--- config.mk ---
export PLATFORM = ihp-sg13g2
export DESIGN_NAME = dut_pwr_seq_flat
export DESIGN_NICKNAME = d
export VERILOG_FILES = /design/src/rtl/dut_pwr_seq_if.sv /design/src/rtl/dut_pwr_seq.sv /design/src/flat_wrapper.sv
export SDC_FILE = /design/constraint.sdc
export NUM_CORES = 1
export LEC_CHECK = 0
export BUFFER_PORTS_ARGS = -buffer_cell sg13g2_buf_2
export CAP_MARGIN = 20
export CORE_UTILIZATION = 40
export CTS_CLUSTER_SIZE = 7
export DETAILED_ROUTE_END_ITERATION = 7
export GPL_TIMING_DRIVEN = 0
export PLACE_DENSITY_LB_ADDON = 0.15
export SYNTH_ARGS = -nofsm -noshare
export SYNTH_HDL_FRONTEND = slang
export SYNTH_SLANG_ARGS = --single-unit
--- constraint.sdc ---
create_clock -name clk -period 1.1 [get_ports clk]
set_input_delay 0.11 -clock clk [delete_from_list [all_inputs] [get_ports clk]]
set_output_delay 0.11 -clock clk [all_outputs]
set_load 0.03 [all_outputs]
--- src/rtl/dut_pwr_seq_if.sv ---
// Host-side command channel of the DUT power sequencer: divider setting
// plus a valid/ready command handshake.
interface dut_pwr_seq_if #(
  parameter int DIV_W = 8
) ();
  logic [DIV_W-1:0] cfg_div;
  logic             cmd_valid;
  logic [1:0]       cmd_op;
  logic             cmd_ready;

  modport master (
    output cfg_div,
    output cmd_valid,
    output cmd_op,
    input  cmd_ready
  );

  modport slave (
    input  cfg_div,
    input  cmd_valid,
    input  cmd_op,
    output cmd_ready
  );
endinterface

--- src/rtl/dut_pwr_seq.sv ---
// DUT bring-up sequencer: programmable divided DUT clock, timed reset
// release after a fixed number of DUT clock rises, and a clean power-off
// that always lets a high phase finish and parks the clock low before the
// pad output-enable is dropped.
module dut_pwr_seq #(
  parameter int DIV_W     = 8,
  parameter int RST_EDGES = 16
) (
  input  logic         clk,
  input  logic         rst,
  dut_pwr_seq_if.slave cmd_if,
  output logic         dut_clk,
  output logic         dut_rst_n,
  output logic         dut_oe,
  output logic         stat_run
);

  localparam int EDGE_W = $clog2(RST_EDGES + 1);
  localparam logic [EDGE_W-1:0] EDGE_MAX = EDGE_W'(RST_EDGES);

  localparam logic [1:0] OP_NOP         = 2'd0;
  localparam logic [1:0] OP_POWER_ON    = 2'd1;
  localparam logic [1:0] OP_POWER_OFF   = 2'd2;
  localparam logic [1:0] OP_RESET_PULSE = 2'd3;

  typedef enum logic [1:0] {
    S_OFF  = 2'd0,
    S_HOLD = 2'd1,
    S_RUN  = 2'd2,
    S_STOP = 2'd3
  } state_e;

  state_e            state_q,     state_d;
  logic [DIV_W-1:0]  div_lat_q,   div_lat_d;
  logic [DIV_W-1:0]  div_cnt_q,   div_cnt_d;
  logic [EDGE_W-1:0] edge_cnt_q,  edge_cnt_d;
  logic              dut_clk_q,   dut_clk_d;
  logic              dut_rst_n_q, dut_rst_n_d;
  logic              dut_oe_q,    dut_oe_d;
  logic              stat_run_q,  stat_run_d;

  logic              cmd_ready;
  logic              cmd_acc;
  logic              div_hit;
  logic [DIV_W-1:0]  div_cnt_step;

  // Commands are only taken in the two steady states.
  assign cmd_ready        = (state_q == S_OFF) | (state_q == S_RUN);
  assign cmd_if.cmd_ready = cmd_ready;
  assign cmd_acc          = cmd_if.cmd_valid & cmd_ready;

  // Equality compare then wrap, so the all-ones setting never overflows.
  assign div_hit      = (div_cnt_q == div_lat_q);
  assign div_cnt_step = div_hit ? {DIV_W{1'b0}} : (div_cnt_q + DIV_W'(1));

  // Next-state decode for the sequencer and all of its outputs.
  always_comb begin
    state_d     = state_q;
    div_lat_d   = div_lat_q;
    div_cnt_d   = div_cnt_q;
    edge_cnt_d  = edge_cnt_q;
    dut_clk_d   = dut_clk_q;
    dut_rst_n_d = dut_rst_n_q;
    dut_oe_d    = dut_oe_q;
    stat_run_d  = stat_run_q;

    case (state_q)
      S_OFF: begin
        if (cmd_acc && (cmd_if.cmd_op == OP_POWER_ON)) begin
          state_d     = S_HOLD;
          div_lat_d   = cmd_if.cfg_div;
          div_cnt_d   = {DIV_W{1'b0}};
          edge_cnt_d  = {EDGE_W{1'b0}};
          dut_clk_d   = 1'b0;
          dut_rst_n_d = 1'b0;
          dut_oe_d    = 1'b1;
          stat_run_d  = 1'b0;
        end else begin
          // Divider idles; other commands are swallowed.
          div_cnt_d = {DIV_W{1'b0}};
        end
      end

      S_HOLD: begin
        div_cnt_d = div_cnt_step;
        if (div_hit) begin
          dut_clk_d = ~dut_clk_q;
          if (!dut_clk_q) begin
            // Rising toggle: count it, saturating at the release count.
            if (edge_cnt_q != EDGE_MAX) begin
              edge_cnt_d = edge_cnt_q + EDGE_W'(1);
            end else begin
              edge_cnt_d = edge_cnt_q;
            end
          end else if (edge_cnt_q == EDGE_MAX) begin
            // Release reset together with the falling DUT clock edge.
            dut_rst_n_d = 1'b1;
            stat_run_d  = 1'b1;
            state_d     = S_RUN;
          end else begin
            state_d = S_HOLD;
          end
        end else begin
          dut_clk_d = dut_clk_q;
        end
      end

      S_RUN: begin
        div_cnt_d = div_cnt_step;
        if (div_hit) begin
          dut_clk_d = ~dut_clk_q;
        end else begin
          dut_clk_d = dut_clk_q;
        end
        if (cmd_acc) begin
          case (cmd_if.cmd_op)
            OP_RESET_PULSE: begin
              // Divider phase is untouched; only the reset window restarts.
              state_d     = S_HOLD;
              dut_rst_n_d = 1'b0;
              stat_run_d  = 1'b0;
              edge_cnt_d  = {EDGE_W{1'b0}};
            end
            OP_POWER_OFF: begin
              state_d     = S_STOP;
              dut_rst_n_d = 1'b0;
              stat_run_d  = 1'b0;
            end
            OP_NOP, OP_POWER_ON: begin
              state_d = S_RUN;
            end
            default: begin
              state_d = S_RUN;
            end
          endcase
        end else begin
          state_d = S_RUN;
        end
      end

      S_STOP: begin
        if (!dut_clk_q) begin
          // Clock is parked low: safe to release the pads.
          state_d   = S_OFF;
          dut_oe_d  = 1'b0;
          div_cnt_d = {DIV_W{1'b0}};
        end else begin
          // Finish the high phase; rising toggles are never produced here.
          div_cnt_d = div_cnt_step;
          if (div_hit) begin
            dut_clk_d = 1'b0;
          end else begin
            dut_clk_d = dut_clk_q;
          end
        end
      end

      default: begin
        state_d     = S_OFF;
        div_lat_d   = {DIV_W{1'b0}};
        div_cnt_d   = {DIV_W{1'b0}};
        edge_cnt_d  = {EDGE_W{1'b0}};
        dut_clk_d   = 1'b0;
        dut_rst_n_d = 1'b0;
        dut_oe_d    = 1'b0;
        stat_run_d  = 1'b0;
      end
    endcase
  end

  // Sequencer state and registered outputs, cleared asynchronously by rst.
  always_ff @(posedge clk or posedge rst) begin
    if (rst) begin
      state_q     <= S_OFF;
      div_lat_q   <= {DIV_W{1'b0}};
      div_cnt_q   <= {DIV_W{1'b0}};
      edge_cnt_q  <= {EDGE_W{1'b0}};
      dut_clk_q   <= 1'b0;
      dut_rst_n_q <= 1'b0;
      dut_oe_q    <= 1'b0;
      stat_run_q  <= 1'b0;
    end else begin
      state_q     <= state_d;
      div_lat_q   <= div_lat_d;
      div_cnt_q   <= div_cnt_d;
      edge_cnt_q  <= edge_cnt_d;
      dut_clk_q   <= dut_clk_d;
      dut_rst_n_q <= dut_rst_n_d;
      dut_oe_q    <= dut_oe_d;
      stat_run_q  <= stat_run_d;
    end
  end

  assign dut_clk   = dut_clk_q;
  assign dut_rst_n = dut_rst_n_q;
  assign dut_oe    = dut_oe_q;
  assign stat_run  = stat_run_q;

endmodule

--- src/flat_wrapper.sv ---
// flat-port wrapper written by rule: the top's interface ports become plain ports
module dut_pwr_seq_flat 
#(
  parameter int DIV_W     = 8,
  parameter int RST_EDGES = 16
)
  (clk, rst, dut_clk, dut_rst_n, dut_oe, stat_run, cmd_if_cfg_div, cmd_if_cmd_valid, cmd_if_cmd_op, cmd_if_cmd_ready);
  dut_pwr_seq_if #(.DIV_W(DIV_W)) cmd_if_i ();
  input  logic clk;
  input  logic rst;
  output logic dut_clk;
  output logic dut_rst_n;
  output logic dut_oe;
  output logic stat_run;
  input wire logic [$bits(cmd_if_i.cfg_div)-1:0] cmd_if_cfg_div;
  input wire logic [$bits(cmd_if_i.cmd_valid)-1:0] cmd_if_cmd_valid;
  input wire logic [$bits(cmd_if_i.cmd_op)-1:0] cmd_if_cmd_op;
  output wire logic [$bits(cmd_if_i.cmd_ready)-1:0] cmd_if_cmd_ready;
  assign cmd_if_i.cfg_div = cmd_if_cfg_div;
  assign cmd_if_i.cmd_valid = cmd_if_cmd_valid;
  assign cmd_if_i.cmd_op = cmd_if_cmd_op;
  assign cmd_if_cmd_ready = cmd_if_i.cmd_ready;
  dut_pwr_seq #(.DIV_W(DIV_W), .RST_EDGES(RST_EDGES)) u_core (.clk(clk), .rst(rst), .cmd_if(cmd_if_i), .dut_clk(dut_clk), .dut_rst_n(dut_rst_n), .dut_oe(dut_oe), .stat_run(stat_run));
endmodule
# Yosys cells after proc, flatten, opt, wreduce, memory -nomap -nowiden
# Cells that the tools add are included.
# classes
add_sub_neg	2
n_eq_ne	20
n_mux	32
bitwise_logic	3
n_reduce_logical	14
# op_table
operator	n
5-bit two-way mux	6
8-bit one-hot mux with 3 select lines	1
8-bit two-way mux	2
5-bit one-hot mux with 3 select lines	1
7-bit AND reduction	2
2-bit two-way mux	6
2-bit by 1-bit != test with 1-bit output (second input constant)	6
1-bit two-way mux	11
2-bit != test (second input constant)	5
8-bit by 1-bit adder with 8-bit output (second input constant)	1
2-bit equality test (second input constant)	4
8-bit equality test	1
2-bit one-hot mux with 4 select lines	1
1-bit one-hot mux with 3 select lines	2
2-bit one-hot mux with 3 select lines	1
2-bit OR reduction	3
5-bit by 1-bit adder with 5-bit output (second input constant)	1
5-bit equality test (second input constant)	1
5-bit != test (second input constant)	1
2-bit by 1-bit equality test with 1-bit output (second input constant)	2
2-bit logical NOT	2
2-bit AND reduction	2
4-bit AND reduction	1
3-bit AND reduction	1
7 further kinds	7
# totals
regBits	26
inputBits	13
word_cells	78

# Logic depth before layout (Yosys ltp)
# Gate-level depths: netlist (run 1).
# logic_depth
word_depth	6
ltp_mapped	6

# Least setup slack after synthesis (run 1)
# OpenSTA, ideal clock, no wires.
# synth_timing
path_type	register -> register
startpoint	register u_core.div_cnt_q[0]
endpoint	register u_core.edge_cnt_q[4]
setup_ns	0.119
arrival_ns	1.038
required_ns	0.981
path_slack_ns	-0.057
stages_incl_launch_ff	6
n_path_buf	0
cell_sequence	dfrbpq_1 > xnor2_1 > nand4_1 > nor4_2 > a21oi_2 > a21o_1
# synth_between
elab_chain_len	3
# synth_lines
element	line	source
start, declared	dut_pwr_seq.sv:35	logic [DIV_W-1:0] div_cnt_q, div_cnt_d;
start signal, assigned	dut_pwr_seq.sv:176	div_cnt_q <= {DIV_W{1'b0}};
start signal, assigned	dut_pwr_seq.sv:185	div_cnt_q <= div_cnt_d;
8-bit equality test	dut_pwr_seq.sv:53	assign div_hit = (div_cnt_q == div_lat_q);
2-bit by 1-bit != test with 1-bit output (no line)	--	
7-bit AND reduction (no line)	--	
end signal, assigned	dut_pwr_seq.sv:177	edge_cnt_q <= {EDGE_W{1'b0}};
end signal, assigned	dut_pwr_seq.sv:186	edge_cnt_q <= edge_cnt_d;
end, declared	dut_pwr_seq.sv:36	logic [EDGE_W-1:0] edge_cnt_q, edge_cnt_d;
# No other way between the ends.
# A chain may end at the register's enable or synchronous reset.

# Worst setup path in the final report (run 1)
# layout_timing
startpoint	register u_core.div_lat_q[6]
endpoint	register u_core.edge_cnt_q[0]
# layout_between
elab_chain_len	3
# layout_lines
element	line	source
start, declared	dut_pwr_seq.sv:34	logic [DIV_W-1:0] div_lat_q, div_lat_d;
start signal, assigned	dut_pwr_seq.sv:175	div_lat_q <= {DIV_W{1'b0}};
start signal, assigned	dut_pwr_seq.sv:184	div_lat_q <= div_lat_d;
8-bit equality test	dut_pwr_seq.sv:53	
2-bit by 1-bit != test with 1-bit output (no line)	--	
7-bit AND reduction (no line)	--	
# No other way between the ends.

==> results of run 1 <==
flip-flops by register name (all words and copies together), names as in the netlist:
name               count
u_core.div_cnt_q       8
u_core.div_lat_q       8
u_core.dut_clk         1
u_core.dut_oe          1
u_core.dut_rst_n       1
u_core.edge_cnt_q      5
u_core.state_q         2
metrics by stage:
stage	cells	TNS (ns)
floorplan	135	0
global placement	152	-1.73
detailed placement	158	-3.83
CTS	177	-0.152
global route	184	-1.02
finish	184	-0.153
cell families after synthesis:
logic type	after synthesis	synth area share [%]
simple gates	54	19.8
compound gates	20	8.67
xor+xnor	15	9.06
flops	26	53.0
mux	9	6.79
buf+inv	11	2.72
cells in the final DEF, fill, tap and decap left out, types with 3 or more instances in the layout:
| cell type | instances |
|---|---|
| a21o_1 | 3 |
| a21oi_1 | 6 |
| a22oi_1 | 3 |
| buf_1 | 21 |
| buf_2 | 23 |
| buf_4 | 5 |
| dfrbpq_1 | 14 |
| dfrbpq_2 | 12 |
| inv_1 | 10 |
| mux2_1 | 9 |
| nand2_1 | 10 |
| nand3_1 | 6 |
| nor2_1 | 16 |
| nor4_2 | 4 |
| o21ai_1 | 6 |
| xnor2_1 | 11 |
| xor2_1 | 4 |
worst max-delay path, stage by stage, from the launching register on:
cell and delay [ns]:
dfrbpq_1 0.20, xnor2_1 0.10, nand4_1 0.18, buf_2 0.13, nor4_2 0.10, buf_2 0.14
a21oi_2 0.07, mux2_1 0.12
final timing paths:
check                                                start                               end  slack (ns)  cells after the start
max in group asynchronous                              rst  u_core.edge_cnt_q[2]$_DFFE_PP0P_        0.53                      4
min                                      cmd_if_cfg_div[5]   u_core.div_lat_q[5]$_DFFE_PP0P_        0.11                      2
min reg2reg                      u_core.dut_oe$_DFFE_PP0P_         u_core.dut_oe$_DFFE_PP0P_        0.31                      2
min in group asynchronous                              rst  u_core.edge_cnt_q[4]$_DFFE_PP0P_        0.26                      3
max                        u_core.div_lat_q[6]$_DFFE_PP0P_  u_core.edge_cnt_q[0]$_DFFE_PP0P_       -0.04                      7
max reg2reg                u_core.div_lat_q[6]$_DFFE_PP0P_  u_core.edge_cnt_q[0]$_DFFE_PP0P_       -0.04                      7
routing by layer:
metal   part of all wire (%)  up-vias
Metal1                     -      580
Metal2                    56      433
Metal3                    44        2
Metal4                  0.14        0
Metal5                     0        -
area by class of cell:
class / count / share of cell area (%)
Sequential cell: 26 / 44.5
Multi-Input combinational cell: 98 / 38.0
Clock buffer: 5 / 2.49
Clock inverter: 2 / 0.374
Timing Repair Buffer: 42 / 12.4
Buffer: 3 / 0.809
Inverter: 8 / 1.49
power by group through the flow:
| stage | registers [µW] | clock network [µW] | logic, µW |
|---|---|---|---|
| 2_1_floorplan | 1660 | 0 | 415 |
| 3_3_place_gp | 1680 | 0 | 508 |
| 3_5_place_dp | 1690 | 0 | 537 |
| 4_1_cts | 1650 | 387 | 679 |
| 5_1_grt | 1660 | 430 | 792 |
| 6_report | 1640 | 374 | 713 |
what timing repair did:
item | 4_1_cts | 5_1_grt
endpoints found under the setup margin | 24 | 24
gates resized for setup | 18 | 7
setup buffers | 12 | 8
pin swaps | 6 | 9
==> flow_metrics.py, run 1 <==
metrics = {
    "run_status": {
        "outcome": "complete, but fails checks",
        "violations": "setup timing",
    },
    "clock_network": {
        "clk_latency_ns": 0.19,
        "cts_hold_buf": 0,
        "cts_sinks": 26,
        "cts_root_buf": "buf_4",
        "h-tree-depth": 2,
        "tritoncts": "built",
        "numCtsBuffers": 5,
        "path_clk_slew_ns": 0.05,
        "clockBufferDepth": 2,
    },
    "power": {
        "intPower_uw": 2070,
        "powerDensity_mw_per_mm2": 937,
        "pwr-share-clk_pct": 13.7,
        "p_leak_uw": 0.192,
        "seq_power_share_pct": 60.2,
        "switchingPower_uw": 656,
        "combPwrFrac_pct": 26.1,
        "swShare_pct": 24.0,
        "vdd.ir_drop.worst_v": 0.00477,
        "p_total_uw": 2730,
    },
    "global_route": {
        "antenna_found_initial": 0,
        "gr-usage-metal4_pct": 0,
        "grtUsagemetal2_pct": 12.3,
        "grt_pass1_vias": 1075,
        "grt_pass1_wl_um": 6770,
        "grt_usage_pct": 4.85,
        "grt_start_max_net_pins": 9,
        "grt_use_metal3_pct": 7.69,
        "grt-busiest-layer": "Metal2",
        "grt.overflow.total": 0,
    },
    "timing": {
        "drv_fanout": 0,
        "grt_setup_unrepaired": "yes",
        "finalCritPeriodShare_pct": 104,
        "finClkSkew_ns": 0.00357,
        "setup_ws_ns": -0.0408,
        "hold_viol": 0,
        "hold_slack_ns": 0.106,
        "fin_crit_ns": 1.14,
        "drv_slew": 0,
        "slew_headroom_pct": 90.4,
        "setup_violations": 7,
        "fmax_mhz": 877,
        "max_slew.worst_pin.slew_ns": 0.241,
    },
    "route": {
        "routed_wl_um": 4160,
        "dr_wl_metal3_um": 1840,
        "ant_nets": 0,
        "drt_pass1_iterations": 4,
        "drt_iter0_drc": 34,
        "wl_metal4_um": 6,
        "drc": 0,
        "wl_metal2_um": 2320,
        "vias": 1015,
        "via_per_inst": 5.52,
        "wl_per_cell_um": 22.6,
    },
    "floorplan": {
        "core_mm2": 0.00581,
        "taps": 0,
        "start_util_pct": 41.4,
        "die_y_um": 113,
        "num_io_pins": 18,
        "fp.dieW_um": 113,
        "dieArea_mm2": 0.0127,
        "rows": 20,
    },
    "logic_synthesis": {
        "avgSynthCellArea_um2": 17.8,
        "synth_top_area_share_pct": 53.0,
        "synth_area_mm2": 0.00240,
        "yosysSeqAreaShare_pct": 53.0,
        "synth_cells": 135,
        "ys_ff_latch": 26,
        "yosys_warnings": 1,
        "yosysTopAreaCell": "dfrbpq_1",
        "synthTopCellsByArea": "dfrbpq_1, mux2_1, xnor2_1",
        "yosysMostFrequentCell": "dfrbpq_1",
        "synthesis.nets": 148,
        "synthTopCellsByCount": "dfrbpq_1, nor2_1, nand2_1, xnor2_1, mux2_1",
        "synthFlopType": "dfrbpq_1",
        "synth_cell_types": 26,
    },
    "flow_run": {
        "cap_violations": 0,
    },
    "placement": {
        "dp_hpwl_um": 3010,
        "dpl_cell_area_mm2": 0.00260,
        "io_buffer_count": 17,
        "dp_slack_ns": -0.267,
        "routabilityCongestion": 0.476,
    },
    "critical_path": {
        "start_kind": "register",
        "cp.arrival_ns": 1.22,
        "critical_path_class": "register to register",
        "worstPathRequired_ns": 1.18,
        "cp_max_fo": 5,
        "worstSetupEndpointType": "register",
    },
    "cells_and_area": {
        "regArea_mm2": 0.00130,
        "multi_input_area_mm2": 0.00111,
        "antenna_cells": 0,
        "fin_util_pct": 50.2,
        "postLayoutCellArea_mm2": 0.00291,
        "nFillCells": 350,
        "nets": 197,
        "synthToLayoutAreaGrowth_pct": 21.2,
        "drive_gt1_share_pct": 27.7,
    },
    "hold_path": {
        "min_path_type": "primary input to register",
    },
}
No activity file was read; power rests on OpenSTA's default activity.
==> run 2: changes to the inputs <==
- REMOVE_ABC_BUFFERS: default -> 1
==> run 2 against run 1 <==
The flow still finishes with violations (setup timing). Power increased by 0.17%. Critical path depth unchanged. Sequential power about the same. Largest power group unchanged.
==> flow_metrics.py, run 2 (synthesis results as in run 1) <==
metrics = {
    "timing": {
        "finalSetupTns_ns": -0.119,
        "hold_viol": 0,
        "setup_violations": 5,
        "finClkSkew_ns": 0.00684,
        "drv_slew": 0,
        "grt_setup_unrepaired": "yes",
        "fin_crit_ns": 1.13,
        "fmax_mhz": 884,
        "slew_headroom_pct": 89.9,
        "hold_slack_ns": 0.104,
        "setup_ws_ns": -0.0312,
        "max_slew.worst_pin.slew_ns": 0.254,
        "finalCritPeriodShare_pct": 103,
        "drv_fanout": 0,
    },
    "hold_path": {
        "min_path_type": "primary input to register",
    },
    "placement": {
        "dpl_cell_area_mm2": 0.00258,
        "io_buffer_count": 17,
        "routabilityCongestion": 0.468,
        "dp_hpwl_um": 2920,
    },
    "route": {
        "wl_metal2_um": 2480,
        "routed_wl_um": 4140,
        "ant_nets": 0,
        "wl_metal4_um": 105,
        "via_per_inst": 5.92,
        "drc": 0,
        "wl_per_cell_um": 23.3,
        "drt_iter0_drc": 58,
        "drt_pass1_iterations": 4,
        "vias": 1054,
        "dr_wl_metal3_um": 1560,
    },
    "global_route": {
        "grt.overflow.total": 0,
        "grt_start_max_net_pins": 9,
        "grt_usage_pct": 4.90,
        "grt_pass1_vias": 1096,
        "antenna_found_initial": 0,
        "grt_pass1_wl_um": 6740,
    },
    "floorplan": {
        "dieArea_mm2": 0.0127,
        "core_mm2": 0.00581,
        "start_util_pct": 41.4,
        "rows": 20,
        "die_y_um": 113,
        "num_io_pins": 18,
        "taps": 0,
        "fp.dieW_um": 113,
    },
    "clock_network": {
        "cts_hold_buf": 0,
        "tritoncts": "built",
        "cts_root_buf": "buf_4",
        "path_clk_slew_ns": 0.05,
        "clk_latency_ns": 0.20,
        "h-tree-depth": 2,
        "cts_sinks": 26,
        "numCtsBuffers": 5,
        "clockBufferDepth": 2,
    },
    "run_status": {
        "violations": "setup timing",
        "outcome": "complete, but fails checks",
    },
    "cells_and_area": {
        "synthToLayoutAreaGrowth_pct": 19.0,
        "drive_gt1_share_pct": 27.5,
        "most-common-layout-cells": "buf_2, buf_1, nor2_1",
        "fin_util_pct": 49.3,
        "postLayoutCellArea_mm2": 0.00286,
        "largestRegisters": "u_core.div_cnt_q (8), u_core.div_lat_q (8), u_core.edge_cnt_q (5)",
        "nFillCells": 363,
        "final_common_cell": "buf_2",
        "nets": 191,
        "antenna_cells": 0,
    },
    "critical_path": {
        "start_kind": "register",
        "worstSetupEndpointType": "register",
        "worstPathRequired_ns": 1.19,
        "cp.arrival_ns": 1.22,
        "critical_path_class": "register to register",
        "cp_max_fo": 8,
    },
    "power": {
        "p_leak_uw": 0.194,
        "intPower_uw": 2070,
        "combPwrFrac_pct": 26.1,
        "switchingPower_uw": 662,
        "powerDensity_mw_per_mm2": 956,
        "swShare_pct": 24.2,
        "seq_power_share_pct": 60.2,
        "pwr-share-clk_pct": 13.7,
        "vdd.ir_drop.worst_v": 0.0103,
    },
    "flow_run": {
        "cap_violations": 0,
    },
}
## run 2: worst paths after layout
check | from | to | slack [ns] | depth (start not counted)
setup / recovery | u_core.div_cnt_q[0]$_DFF_PP0_ | u_core.edge_cnt_q[0]$_DFFE_PP0P_ | -0.03 | 7
max in group asynchronous | rst | u_core.div_cnt_q[4]$_DFF_PP0_ | 0.29 | 5
setup reg to reg | u_core.div_cnt_q[0]$_DFF_PP0_ | u_core.edge_cnt_q[0]$_DFFE_PP0P_ | -0.03 | 7
min in group asynchronous | rst | u_core.div_lat_q[0]$_DFFE_PP0P_ | 0.26 | 3
hold reg to reg | u_core.dut_oe$_DFFE_PP0P_ | u_core.dut_oe$_DFFE_PP0P_ | 0.30 | 2
hold / removal | cmd_if_cfg_div[2] | u_core.div_lat_q[2]$_DFFE_PP0P_ | 0.10 | 2
## run 2: layout make-up
class	instances	area (µm²)	share of cell area, %
flip-flops and latches	26	1300	45.5
multi-input cells	98	1100	38.5
repair buffers	39	332	11.6
clock buffers	5	72.6	2.54
inverters	8	43.5	1.52
clock inverters	2	10.9	0.380
## run 2: metal layers
layer	up-vias	part of all wire (%)	GRT usage, %
Metal4	0	2.5	0.268
Metal1	566	-	-
Metal3	12	38	6.73
Metal5	-	0	0
Metal2	476	60	13.5
## run 2: what timing repair did
item                                    in CTS  in global routing
setup buffers                                8                  8
hold endpoints to repair                     0                  0
endpoints found under the setup margin      24                 20
cloned                                       0                  0
gates resized for setup                     14                  8
pin swaps                                    5                  9
## run 2: critical path, cell delays in order, from the launching register on
cell and delay [ns]:
dfrbpq_2 0.20, xnor2_1 0.09, nand4_1 0.17, buf_2 0.13
nor4_2 0.12, buf_4 0.14, and2_1 0.09, mux2_1 0.09
## run 2: through the flow
step / total power, µW / cells / setup slack, ns
finish: 2740 / 178 / -0.0312
global route: 2890 / 178 / -0.135
CTS: 2670 / 170 / -0.0411
detailed placement: 2220 / 155 / -0.268
global placement: 2200 / 149 / -0.546
floorplan: 2080 / 132 / -0.161
## run 2: power groups by stage
stage	Sequential, µW	Combinational, µW	Clock [µW]
after floorplan	1660	418	0
after global placement	1680	517	0
after detailed placement	1680	538	0
after CTS	1670	616	387
after global routing	1660	798	426
final	1650	713	375
==> run 3: changes to the inputs <==
- CORE_MARGIN: default -> 22
- MAX_ROUTING_LAYER: default -> Metal4
==> run 3 against run 2 <==
The run still ends with setup timing unresolved. Combinational power decreased by 0.7%. Clock-buffer cell count unchanged. Register-to-register slack got worse by 0.03 ns. Via count increased by 4.9%. Global-route usage increased by 0.58 points. Cell area increased by 0.82%. Core utilization increased by 0.098 points. Die area increased by 17%. Hold slack improved by 0.00087 ns. Flip-flop and latch count unchanged. Maximum frequency decreased by 2.6%. Sequential share of layout area decreased by 0.43 points. Critical path type unchanged. Critical endpoint is now u_core.edge_cnt_q[4]$_DFFE_PP0P_. Largest power group unchanged.
==> flow_metrics.py, run 3 (synthesis results as in run 1) <==
metrics = {
    "run_status": {
        "outcome": "complete, but fails checks",
        "violations": "setup timing",
    },
    "global_route": {
        "grt_pass1_wl_um": 6290,
        "grt_start_max_net_pins": 9,
        "grt_usage_pct": 5.48,
        "grt_pass1_vias": 1094,
        "grt.overflow.total": 0,
        "antenna_found_initial": 0,
    },
    "timing": {
        "fmax_mhz": 861,
        "hold_viol": 0,
        "slew_headroom_pct": 90.8,
        "fin_crit_ns": 1.16,
        "finalCritPeriodShare_pct": 106,
        "max_slew.worst_pin.slew_ns": 0.231,
        "drv_fanout": 0,
        "grt_setup_unrepaired": "yes",
        "setup_violations": 5,
        "finClkSkew_ns": 0.00720,
        "drv_slew": 0,
        "setup_ws_ns": -0.0613,
    },
    "critical_path": {
        "worstPathRequired_ns": 1.18,
        "critical_path_class": "register to register",
        "rr_startpoint": "u_core.div_cnt_q[7]$_DFF_PP0_",
        "start_kind": "register",
        "cp_max_fo": 7,
        "timing.rr.end": "u_core.edge_cnt_q[4]$_DFFE_PP0P_",
        "r2r_cells": 7,
        "r2r_slack_ns": -0.06,
        "crit_end": "u_core.edge_cnt_q[4]$_DFFE_PP0P_",
        "startpoint": "u_core.div_cnt_q[7]$_DFF_PP0_",
        "cp.arrival_ns": 1.24,
        "worstSetupEndpointType": "register",
    },
    "clock_network": {
        "cts_sinks": 26,
        "cts_root_buf": "buf_4",
        "tritoncts": "built",
        "clk_latency_ns": 0.20,
        "h-tree-depth": 2,
        "numCtsBuffers": 5,
        "clockBufferDepth": 2,
        "path_clk_slew_ns": 0.05,
    },
    "flow_run": {
        "cap_violations": 0,
    },
    "route": {
        "wl_per_cell_um": 22.6,
        "vias": 1106,
        "drt_iter0_drc": 42,
        "drt_pass1_iterations": 4,
        "via_per_inst": 6.11,
        "dr_wl_metal3_um": 1940,
        "wl_metal2_um": 1990,
        "routed_wl_um": 4080,
        "ant_nets": 0,
        "wl_metal4_um": 158,
        "drc": 0,
    },
    "floorplan": {
        "num_io_pins": 18,
        "rows": 20,
        "core_mm2": 0.00584,
        "die_y_um": 122,
        "fp.dieW_um": 122,
        "taps": 0,
        "dieArea_mm2": 0.0148,
        "start_util_pct": 41.1,
    },
    "cells_and_area": {
        "drive_gt1_share_pct": 28.7,
        "final_common_cell": "buf_2",
        "largestRegisters": "u_core.div_cnt_q (8), u_core.div_lat_q (8), u_core.edge_cnt_q (5)",
        "synthToLayoutAreaGrowth_pct": 20.0,
        "postLayoutCellArea_mm2": 0.00288,
        "most-common-layout-cells": "buf_2, buf_1, nor2_1",
        "nets": 194,
        "fin_util_pct": 49.4,
        "antenna_cells": 0,
    },
    "placement": {
        "dp_slack_ns": -0.228,
        "dp_hpwl_um": 2950,
        "routabilityCongestion": 0.590,
        "io_buffer_count": 17,
        "dpl_cell_area_mm2": 0.00258,
    },
    "power": {
        "powerDensity_mw_per_mm2": 946,
        "p_leak_uw": 0.197,
        "p_total_uw": 2730,
        "vdd.ir_drop.worst_v": 0.0123,
    },
    "hold_path": {
        "min_path_type": "primary input to register",
    },
}
run 3: area by class of cell:
type / instances / area (µm²)
multi-input combinational: 98 / 1110
fill: 349 / 2960
timing repair buffer: 42 / 352
clock inverter: 2 / 10.9
clock buffer: 5 / 72.6
sequential: 26 / 1300
inverter: 8 / 43.5
run 3: repair_timing:
action / CTS / global route
resized for setup: 13 / 13
setup buffers: 13 / 7
hold buffers: 0 / 0
pin swaps: 6 / 11
endpoints found under the setup margin: 24 / 18
run 3: critical path, stage by stage, from the launching register on:
cell,delay (ns)
dfrbpq_2,0.20
xnor2_1,0.09
nand4_1,0.17
buf_2,0.12
nor4_2,0.14
buf_2,0.15
a21oi_2,0.07
a21o_1,0.11
run 3: layer usage:
layer,share of wire (%),up-vias,global-route usage [%]
Metal4,3.9,0,0
Metal5,0,-,-
Metal3,47,33,6.73
Metal2,49,495,9.27
Metal1,-,578,-
run 3: report_power, final:
part | switching, µW | internal (µW)
registers | 109 | 1540
logic | 343 | 365
clock network | 199 | 174
run 3: worst min-delay path by stage:
stage               cells after the start                      start                               to
floorplan                               2           cmd_if_cmd_valid    u_core.state_q[0]$_DFFE_PP0P_
global placement                        2  u_core.dut_oe$_DFFE_PP0P_        u_core.dut_oe$_DFFE_PP0P_
detailed placement                      2  u_core.dut_oe$_DFFE_PP0P_        u_core.dut_oe$_DFFE_PP0P_
CTS                                     2          cmd_if_cfg_div[1]  u_core.div_lat_q[1]$_DFFE_PP0P_
global route                            2          cmd_if_cfg_div[3]  u_core.div_lat_q[3]$_DFFE_PP0P_
finish                                  2          cmd_if_cfg_div[3]  u_core.div_lat_q[3]$_DFFE_PP0P_
run 3: through the flow:
step	hold slack, ns	cells	TNS, ns
after floorplan	0.216	132	-1.53
after global placement	0.295	149	-6.44
after detailed placement	0.295	155	-3.14
after CTS	0.0977	175	-0.202
after global routing	0.0900	181	-0.692
final	0.105	181	-0.250
